===== config.mk =====
export PLATFORM = asap7
export DESIGN_NAME = cs_resolve_seq
export DESIGN_NICKNAME = d
export VERILOG_FILES = /design/src/rtl/cs_resolve_seq.sv
export SDC_FILE = /design/constraint.sdc
export NUM_CORES = 1
export LEC_CHECK = 0
export ABC_CLOCK_PERIOD_IN_PS = 627
export BUFFER_PORTS_ARGS = -buffer_cell BUFx2_ASAP7_75t_R
export CORE_UTILIZATION = 45
export CORNER = BC
export CTS_BUF_LIST = BUFx8_ASAP7_75t_R
export DETAILED_ROUTE_END_ITERATION = 7
export PLACE_DENSITY = 0.68
export SYNTH_ARGS = -nofsm -noshare
export SYNTH_HDL_FRONTEND = slang
export SYNTH_SLANG_ARGS = --single-unit

===== constraint.sdc =====
# times in ps, capacitances in fF
create_clock -name clk -period 627 [get_ports clk]
set_clock_uncertainty 5 [all_clocks]
set_input_delay 62.7 -clock clk [delete_from_list [all_inputs] [get_ports clk]]
set_output_delay 62.7 -clock clk [all_outputs]
set_load 5 [all_outputs]

===== src/rtl/cs_resolve_seq.sv =====
// Purpose : resolves a carry-save (sum, cout) pair into binary, CHUNK result bits per cycle.
// Latency : out_valid rises NCHUNK cycles after the accepting edge.
// Backpressure: result is held in HOLD until out_ready; in_ready is low whenever the block is busy.
//
// Ports: clk/rst_n (async active-low); in_valid/in_ready with sum, cout, approx_en;
//        out_valid/out_ready with result = sext(sum) + (sext(cout) << CARRY_SHIFT); busy in ADD or HOLD.
module cs_resolve_seq #(
    parameter  int SIZE        = 8,
    parameter  int CHUNK       = 4,
    parameter  int CARRY_SHIFT = 1,
    parameter  int APPROX_BITS = 0,
    localparam int IN_W        = SIZE + 3,
    localparam int OUT_W       = SIZE + 4 + CARRY_SHIFT
) (
    input  logic             clk,
    input  logic             rst_n,
    input  logic             in_valid,
    output logic             in_ready,
    input  logic [IN_W-1:0]  sum,
    input  logic [IN_W-1:0]  cout,
    input  logic             approx_en,
    output logic             out_valid,
    input  logic             out_ready,
    output logic [OUT_W-1:0] result,
    output logic             busy
);

    localparam int NCHUNK = (OUT_W + CHUNK - 1) / CHUNK;
    localparam int W2     = NCHUNK * CHUNK;           // result width padded to whole chunks
    localparam int IDX_W  = (NCHUNK > 1) ? $clog2(NCHUNK) : 1;
    localparam int SH_W   = $clog2(W2) + 1;
    localparam int EXT_W  = OUT_W - IN_W;

    // Bits that are computed as A|B when approximation is enabled.
    localparam logic [W2-1:0] AMASK = (W2'(1) << APPROX_BITS) - W2'(1);

    typedef enum logic [1:0] {
        IDLE = 2'd0,
        ADD  = 2'd1,
        HOLD = 2'd2
    } state_t;

    state_t             state_q, state_d;
    logic [OUT_W-1:0]   a_q, a_d;
    logic [OUT_W-1:0]   b_q, b_d;
    logic               ap_q, ap_d;
    logic [IDX_W-1:0]   idx_q, idx_d;
    logic               carry_q, carry_d;
    logic [OUT_W-1:0]   result_q, result_d;

    logic [SH_W-1:0]    sh;
    logic [CHUNK-1:0]   a_c, b_c, m_c, r_c;
    logic [CHUNK:0]     add_full;
    logic [W2-1:0]      mask_w;

    always_comb begin
        state_d  = state_q;
        a_d      = a_q;
        b_d      = b_q;
        ap_d     = ap_q;
        idx_d    = idx_q;
        carry_d  = carry_q;
        result_d = result_q;

        // Slice out the current chunk; bits past OUT_W read as zero and are never written back.
        sh     = SH_W'(idx_q) * SH_W'(CHUNK);
        a_c    = CHUNK'(W2'(a_q) >> sh);
        b_c    = CHUNK'(W2'(b_q) >> sh);
        m_c    = ap_q ? CHUNK'(AMASK >> sh) : '0;
        mask_w = W2'({CHUNK{1'b1}}) << sh;

        // Approximate bits are the contiguous low bits, so zeroing them out of the adder
        // also forces the carry into bit APPROX_BITS to zero.
        add_full = {1'b0, a_c & ~m_c} + {1'b0, b_c & ~m_c} + {{CHUNK{1'b0}}, carry_q};
        r_c      = (add_full[CHUNK-1:0] & ~m_c) | ((a_c | b_c) & m_c);

        case (state_q)
            IDLE: begin
                if (in_valid) begin
                    a_d     = {{EXT_W{sum[IN_W-1]}}, sum};
                    b_d     = {{EXT_W{cout[IN_W-1]}}, cout} << CARRY_SHIFT;
                    ap_d    = approx_en;
                    idx_d   = '0;
                    carry_d = 1'b0;
                    state_d = ADD;
                end
            end
            ADD: begin
                result_d = OUT_W'((W2'(result_q) & ~mask_w) | (W2'(r_c) << sh));
                carry_d  = add_full[CHUNK];
                idx_d    = idx_q + IDX_W'(1);
                if (idx_q == IDX_W'(NCHUNK - 1)) begin
                    idx_d   = '0;
                    state_d = HOLD;
                end
            end
            HOLD: begin
                if (out_ready) begin
                    state_d = IDLE;
                end
            end
            default: state_d = IDLE;
        endcase
    end

    always_ff @(posedge clk or negedge rst_n) begin
        if (!rst_n) begin
            state_q  <= IDLE;
            a_q      <= '0;
            b_q      <= '0;
            ap_q     <= 1'b0;
            idx_q    <= '0;
            carry_q  <= 1'b0;
            result_q <= '0;
        end else begin
            state_q  <= state_d;
            a_q      <= a_d;
            b_q      <= b_d;
            ap_q     <= ap_d;
            idx_q    <= idx_d;
            carry_q  <= carry_d;
            result_q <= result_d;
        end
    end

    assign in_ready  = (state_q == IDLE);
    assign out_valid = (state_q == HOLD);
    assign busy      = (state_q != IDLE);
    assign result    = result_q;

endmodule


== Yosys cells after proc, flatten, opt, wreduce, memory -nomap -nowiden ==
Cells that the tools add are included.
Storage, ports and cells
  register bits after elaboration: 41
  input bits: 27
  memories: 0
  output and inout port bits: 16
  word-level logic and storage cells: 47
  bits in writable memories: 0
  ROM bits: 0
  bits in latches: 0
Operators by class
  reduce and logical (&&, ||, !) cells: 6
  multipliers: 0
  divide/modulo/power cells: 0
  bitwise gates (word level): 10
  magnitude comparators: 0
  equality and inequality tests: 6
  shifts and indexed selects: 5
  add/sub/neg operators: 3
  multiplexer cells: 10
Operator list (count)
  $shr A13 B4 Y4: 2
  $and A4 B4 Y4: 4
  $and A13 B13 Y13: 1
  $not A13 Y13: 1
  $or A13 B13 Y13: 1
  $shl A4 B4 Y13: 1
  $shl A4 B4 Y13 const A: 1
  $mux W2: 5
  $or A4 B4 Y4: 2
  $pmux W2 S3: 1
  $add A4 B4 Y5: 1
  $add A5 B1 Y5: 1
  $eq A2 B2 Y1 const B: 2
  $mux W4: 1
  $ne A2 B2 Y1 const B: 2
  $not A4 Y4: 1
  $pmux W2 S2: 1
  $reduce_and A2 Y1: 2
  $reduce_bool A2 Y1: 2
  $shr A1 B4 Y4 const A: 1
  $reduce_and A3 Y1: 1
  $add A2 B1 Y2 const B: 1
  $eq A2 B1 Y1 const B: 1
  $logic_not A2 Y1: 1
  3 further kinds: 3

== Depth between registers and ports, before layout ==
Gate-level depths: netlist (run 1).
  depth after elaboration: 10
  gate-level depth with buffers: 12
  gate-level depth less buffers: 10

== Least setup slack after synthesis (run 1) ==
OpenSTA, ideal clock, no wires.
  path type: reg-to-reg
  start point: register idx_q[0]
  end point: register result_q[1] (netlist: result[1])
  data arrival time: 242.0 ps
  stages on the path, launching flop included: 12
  period minus slack after synthesis: 261.7 ps
  library setup time: 14.7 ps
  path buffers: 2
  data required time: 607.3 ps
  slack: 365.3 ps
  cell sequence: DFFASRHQNx1 > BUFx6f > BUFx3 > NAND2x1 > OA211x2 > AO21x1 > FAx1 > INVx1 > FAx1 > INVx1 > OR2x2 > OA21x2
Between the ends
  longest elaborated chain between the ends: 10
  elaborated cells between the ends (all ways): 18
  classes of those cells: 2 x add/sub; 5 x shift; 1 x mux; 10 x bitwise
RTL lines
  from (decl): line 47  | logic [IDX_W-1:0] idx_q, idx_d;
  from (signal assigned): line 120  | idx_q <= idx_d;
  branches (longest 9 deep; another with $add A4 B4 Y5)
  $or A13 B13 Y13 (*): line 89  | result_d = OUT_W'((W2'(result_q) & ~mask_w) | (W2'(r_c) << sh));
  to (signal assigned): line 122  | result_q <= result_d;
  to (decl): line 49  | logic [OUT_W-1:0] result_q, result_d;
Mark *: on every way between the ends.
A chain may end at the register's enable or synchronous reset.

== Final worst setup path (run 1) ==
  start point: register idx_q[0]
  end point: register result_q[3] (netlist: result[3])
Same word-level chain as after synthesis.

==> results of run 1 <==
## logic make-up after synthesis
logic type,after synthesis
adders and majority gates,4
and+or+nand+nor,72
xor gates and xnor gates,3
buffers and inverters,50
AOI/OAI and AO/OA,58
other,1
DFF,40
## final cells by class
cell class / instances / area, um2 / area share (%)
clock buffers: 6 / 1.05 / 2.74
clock inverters: 2 / 0.0875 / 0.228
inverters: 38 / 1.66 / 4.33
multi-input cells: 137 / 13.8 / 36.0
flip-flops and latches: 40 / 15.2 / 39.5
well taps: 60 / 1.75 / 4.56
tie cells: 40 / 1.75 / 4.56
repair buffers: 42 / 3.08 / 8.02
## metal layers
layer  part of all wire (%)  up-vias  routed length [um]
M1                        -      830                   -
M2                       41     1097                 207
M3                       47       97                 239
M4                      8.2       22                  42
M5                      4.1        0                  21
M6                        0        0                   0
M7                        0        -                   0
## critical path: stages, from the launching register on
cell and delay, ps:
DFFASRHQNx1 105, INVx1 46, OAI21x1 18, AO21x1 21, FAx1 16, INVx1 17, OR3x1 14, AND4x1 27
OA21x2 23, OA31x2 22
## per-stage QoR
stage	power [W]	hold slack (ps)	util [%]	instance area (um2)
2_1_floorplan	0.000589	40.8	-	33.5
3_3_place_gp	0.000628	43.1	54.9	37.2
3_5_place_dp	0.000632	43.1	54.9	37.2
4_1_cts	0.000708	33.5	56.6	38.3
5_1_grt	0.000730	32.1	56.6	38.3
6_report	0.000704	32.4	56.6	38.3
## placed cells by master, fill, tap and decap left out, types with 2 or more instances in the layout
master / instances
AND2x2: 7
AND3x1: 5
AO21x1: 29
AO32x1: 2
AOI21x1: 4
BUFx2: 41
BUFx8: 6
DFFASRHQNx1: 40
FAx1: 2
INVx1: 40
MAJx2: 2
NAND2x1: 17
NOR2x1: 24
OA211x2: 7
OA21x2: 11
OA31x2: 3
OR2x2: 8
OR3x1: 5
OR4x1: 2
TIEHIx1: 40
## worst min path at each step
| stage | slack [ps] | startpoint | to |
|---|---|---|---|
| 3_5_place_dp | 43 | result[5] | result[5] |
| 2_1_floorplan | 41 | rst_n | a_q[0] |
| 5_1_grt | 32 | sum[9] | a_q[9] |
| 6_report | 32 | sum[9] | a_q[9] |
| 4_1_cts | 34 | sum[5] | a_q[5] |
| 3_3_place_gp | 43 | result[4] | result[4] |
## power breakdown
part,internal (W),switching (W)
Clock,0.0000440,0.0000316
Combinational,0.000197,0.000212
Sequential,0.000169,0.0000512
## cell usage after synthesis
| library cell | number |
|---|---|
| DFFASRHQNx1 | 40 |
| INVx1 | 38 |
| AO21x1 | 29 |
| NOR2x1 | 24 |
| NAND2x1 | 17 |
| OA21x2 | 11 |
| BUFx2 | 8 |
| OR2x2 | 8 |
| AND2x2 | 7 |
| OA211x2 | 7 |
| AND3x1 | 5 |
| OR3x1 | 5 |
| AOI21x1 | 4 |
| OA31x2 | 3 |
| AO32x1 | 2 |
| BUFx3 | 2 |
| FAx1 | 2 |
| MAJx2 | 2 |
| OR4x1 | 2 |
| AND2x4 | 1 |
| AND4x1 | 1 |
| BUFx12f | 1 |
| BUFx6f | 1 |
| NAND2x2 | 1 |
| NOR3x1 | 1 |
| OAI21x1 | 1 |
| OAI22x1 | 1 |
| TIEHIx1 | 1 |
| XNOR2x1 | 1 |
| XNOR2x2 | 1 |
| XOR2x1 | 1 |
## sequential cells by signal, summed over array words and instances, names as in the netlist
| name | flops |
|---|---|
| state_q | 2 |
| a_q | 11 |
| idx_q | 2 |
| carry_q | 1 |
| result | 13 |
| b_q | 11 |
==> run_results.csv, run 1 <==
group,metric,value,unit
outcome,status,"finished clean",
clock_tree,clk_latency,37,ps
worst_setup_path,crit_path_end,"result[3]",
clock_tree,cts.path.max_buffers,2,
global_routing,grt_use_m4,2.70,%
global_routing,globalRoute.busiestLayer,"M2",
sta,timing.fmax,2990,MHz
final_layout,areaGrowthSynthToFinish,20.4,%
worst_setup_path,regToRegStartpoint,"idx_q[0]",
worst_setup_path,cp-startpoint,"idx_q[0]",
place,place_inst,357,
sta,max_slew_margin,47.2,%
clock_tree,cts_hold_buf,0,
yosys,syn_area_per_cell,0.140,um2
worst_setup_path,critPathCaptureType,"register",
power,power_density,18400,mW/mm2
routing,wirelength,511,um
die,die-area,108,um2
sta,fin_crit,334,ps
global_routing,use_m3,11.3,%
clock_tree,tritoncts,"built",
die,io_pins,43,
die,rows,30,
worst_setup_path,required,644,ps
sta,grt_setup_unrepaired,"no",
routing,firstDrtPassIters,4,
routing,vias,2046,
yosys,synth.distinct_cells,31,
yosys,synth_compound_area_share,19.1,%
yosys,synth_largest_area_cell,"DFFASRHQNx1",
place,dp_slack,296,ps
die,start_util,47.0,%
global_routing,grtUsageTotal,6.03,%
yosys,synth_comb_area_leader,"simple AND/OR/NAND/NOR gates",
sta,finalHoldViolations,0,
clock_tree,clkSinkCount,40,
routing,drt_iter0_drc,107,
die,die_h,10.4,um
place,port_buffers,41,
final_layout,final_cells,365,
yosys,synth-simple-area-share,20.5,%
global_routing,overflow,0,
sta,setup_slack,293,ps
clock_tree,cts-htree-levels,2,
clock_tree,post_cts_resized,0,
clock_tree,numCtsBuffers,5,
yosys,synth_top_area_share,47.6,%
clock_tree,clockRootBuffer,"BUFx8",
yosys,ys_warn_count,1,
global_routing,grt_max_degree,46,
worst_hold_path,min_path_cells,2,
routing,drc,0,
clock_tree,post-cts-setup-buffers,0,
worst_setup_path,crit_type,"register to register",
global_routing,m2_usage,13.8,%
yosys,yosysSeqAreaShare,47.6,%
global_routing,grt_pass1_vias,2018,
yosys,syn-cell-area,31.8,um2
power,ir_drop,3550,uV
worst_setup_path,cp_max_fo,26,
die,core,67.8,um2
place,hpwlAfterDp,374,um
place,globalplace.congestion,0.521,
clock_tree,clk_pin_slew,14,ps
routing,via_per_inst,5.61,
yosys,synth.ff_latch_count,40,
worst_hold_path,hold_class,"input pin to register",
yosys,synth_fa_ha_area_share,2.11,%
worst_setup_path,reg2reg_to,"result[3]",
sta,setup_viol_count_final,0,
worst_setup_path,startpoint_type,"register",
routing,ant_nets,0,
sta,period_share,53.3,%
final_layout,fillers,398,
yosys,synth_xor_area_share,1.60,%
global_routing,grt_pass1_wl,865,um
worst_setup_path,worst_ep_arrival_time,351,ps
worst_setup_path,ff2ff_path_depth,9,
worst_setup_path,r2r_setup_slack,293,ps
final_layout,nets,333,
sta,worstMarginPinSlew,169,ps
die,die_w,10.4,um
routing,wl_per_cell,1.40,um
final_layout,drive_gt1_share,29.2,%
power,p_leak,18.0,nW
yosys,syn_inst,228,
final_layout,diodes,0,
sta,drv_slew,0,
yosys,synthTopCellsByArea,"DFFASRHQNx1 (48%), AO21x1 (8.0%), NOR2x1 (6.6%), INVx1 (5.2%), NAND2x1 (4.7%)",
sta,setup_tns,0,ps
run,drv_cap,0,
Note: power is estimated with default switching activity, not from simulation.
==> run 2, diff against run 1 <==
- ABC_AREA: default -> 1
- ABC_CLOCK_PERIOD_IN_PS: 627 -> 316
- clock period: 627 -> 316 ps (I/O delays scaled with it)
==> run_results.csv, run 2 <==
group,metric,value,unit
yosys,synthTopCellsByArea,"DFFASRHQNx1 (47%), AO21x1 (8.4%), INVx1 (6.1%), AND3x1 (5.7%), NOR2x1 (5.2%)",
worst_setup_path,worst_ep_arrival_time,303,ps
sta,setup_viol_count_final,0,
sta,timing.fmax,3490,MHz
global_routing,grt_pass1_vias,2018,
sta,drv_slew,0,
yosys,synth_top_area_share,47.0,%
outcome,status,"finished clean",
final_layout,multi_input_area,13.8,um2
yosys,syn-cell-area,32.3,um2
routing,vias,2124,
clock_tree,post-cts-setup-buffers,0,
clock_tree,cts_hold_buf,0,
yosys,synth.ff_latch_count,40,
die,die_w,10.5,um
worst_setup_path,slowest_stage,"DFFASRHQNx1",
yosys,synth.distinct_cells,29,
yosys,syn_area_per_cell,0.137,um2
global_routing,grt_max_degree,41,
sta,worstMarginPinSlew,151,ps
routing,via_per_inst,5.60,
sta,setup_tns,0,ps
power,p_leak,17.9,nW
sta,grt_setup_unrepaired,"no",
power,ir_drop,6980,uV
clock_tree,post_cts_resized,0,
routing,drc,0,
die,die-area,110,um2
global_routing,grt_pass1_wl,872,um
die,die_h,10.5,um
final_layout,diodes,0,
place,globalplace.congestion,0.514,
yosys,syn_inst,235,
yosys,yosysMostFrequentCell,"INVx1",
worst_setup_path,cp-startpoint,"idx_q[1]",
place,hpwlAfterDp,408,um
global_routing,grtUsageTotal,6.14,%
worst_setup_path,ff2ff_path_depth,11,
global_routing,overflow,0,
worst_setup_path,required,333,ps
die,start_util,45.7,%
worst_setup_path,path_depth,11,
die,rows,31,
clock_tree,cts.path.max_buffers,2,
worst_setup_path,cp_max_fo,7,
final_layout,areaGrowthSynthToFinish,21.4,%
worst_setup_path,max_stage_delay,50,ps
yosys,ys_warn_count,1,
yosys,yosysSeqAreaShare,47.0,%
clock_tree,clk_latency,36,ps
yosys,synthFlopType,"DFFASRHQNx1",
worst_setup_path,startpoint_type,"register",
clock_tree,clockRootBuffer,"BUFx8",
clock_tree,tritoncts,"built",
routing,ant_nets,0,
worst_setup_path,critPathTopFamily,"simple AND/OR/NAND/NOR gates",
worst_hold_path,min_path_cells,2,
worst_hold_path,hp-start,"cout[5]",
sta,period_share,90.6,%
sta,finalHoldViolations,0,
clock_tree,cts-htree-levels,2,
place,port_buffers,41,
routing,wl_per_cell,1.41,um
final_layout,largest_reg_flops,13,
worst_setup_path,critPathCaptureType,"register",
worst_setup_path,regToRegStartpoint,"idx_q[1]",
worst_setup_path,path_buf_inv,2,
worst_setup_path,path_cells,"INVx4, NAND2x1, NOR2x1, AO21x1, AO221x1, FAx1, INVx1, FAx1, AND3x4, OAI21x1, OAI21x1",
final_layout,mostFrequentLayoutCell,"INVx1",
yosys,netlist_top_cells_count,"INVx1 (45), DFFASRHQNx1 (40), AO21x1 (31), AND3x1 (21), NOR2x1 (19)",
clock_tree,numCtsBuffers,5,
power,totalPowerFinal,0.00128,W
die,core,70.5,um2
routing,wirelength,534,um
die,io_pins,43,
final_layout,nets,345,
yosys,synth_largest_area_cell,"DFFASRHQNx1",
final_layout,layout_common_cells,"INVx1 (47), BUFx2 (41), DFFASRHQNx1 (40), TIEHIx1 (40), AO21x1 (31)",
final_layout,fillers,421,
clock_tree,clkSinkCount,40,
final_layout,drive_gt1_share,23.7,%
routing,drt_iter0_drc,30,
worst_setup_path,crit_type,"register to register",
run,drv_cap,0,
worst_hold_path,hold_class,"input pin to register",
routing,firstDrtPassIters,3,
final_layout,regArea,15.2,um2
power,power_density,32700,mW/mm2
yosys,async_flop_share,100,%
sta,max_slew_margin,52.9,%
clock_tree,clk_pin_slew,13,ps
sta,fin_crit,286,ps
-- run 2: cell families (layout without fill, tap and decap cells) --
family / count (synthesis) / after routing / synth area share [%]
buffers and inverters: 58 / 101 / 10.0
flip-flops: 40 / 40 / 47.0
other: 1 / 40 / 0.136
AO/OA/AOI/OAI: 61 / 61 / 19.3
XOR/XNOR: 2 / 2 / 0.995
AND/OR/NAND/NOR: 70 / 70 / 20.9
adder cells (fa/ha/maj): 3 / 3 / 1.67
-- run 2: power by group --
| group | internal (W) | total (W) | switching (W) |
|---|---|---|---|
| Sequential | 0.000320 | 0.000371 | 0.0000512 |
| Clock | 0.0000873 | 0.000150 | 0.0000630 |
| Combinational | 0.000305 | 0.000760 | 0.000456 |
-- run 2: worst reg2reg max path, stage by stage, from the launching register on --
cell	delay, ps
DFFASRHQNx1	50
INVx4	13
NAND2x1	22
NOR2x1	11
AO21x1	16
AO221x1	27
FAx1	26
INVx1	20
FAx1	36
AND3x4	29
OAI21x1	9
OAI21x1	7
-- run 2: stage by stage --
step	hold slack (ps)	instances	setup slack [ps]	util, %	instance area (um2)
6_report	3.64	379	29.8	55.5	39.2
3_3_place_gp	33.3	371	34.1	53.9	38.0
5_1_grt	2.84	379	21.1	55.5	39.2
3_5_place_dp	33.0	371	32.4	53.9	38.0
2_1_floorplan	9.70	274	37.8	-	34.0
4_1_cts	3.85	379	30.3	55.5	39.2
-- run 2: final cells by class --
cell class                      count  share of cell area, %
Inverter                           49                   5.73
Tie cell                           40                   4.47
Multi-Input combinational cell    136                   35.3
Tap cell                           62                   4.62
Clock inverter                      2                  0.223
Sequential cell                    40                   38.7
Clock buffer                        6                   2.68
Timing Repair Buffer               44                   8.30
-- run 2: layer usage --
metal / track usage, % / up-vias / wire length, um
M6: 0 / 0 / 0
M4: 2.35 / 26 / 42
M1: - / 857 / -
M2: 13.4 / 1154 / 208
M7: 0 / - / 0
M3: 12.3 / 87 / 263
M5: 2.07 / 0 / 21
-- run 2: path summary, 6_finish.rpt --
check / slack [ps] / endpoint
setup / recovery: 30 / result[10]
hold / removal: 4 / b_q[6]
setup reg to reg: 30 / result[10]
hold reg to reg: 34 / carry_q
max in group asynchronous: 267 / a_q[2]
min in group asynchronous: 16 / state_q[1]
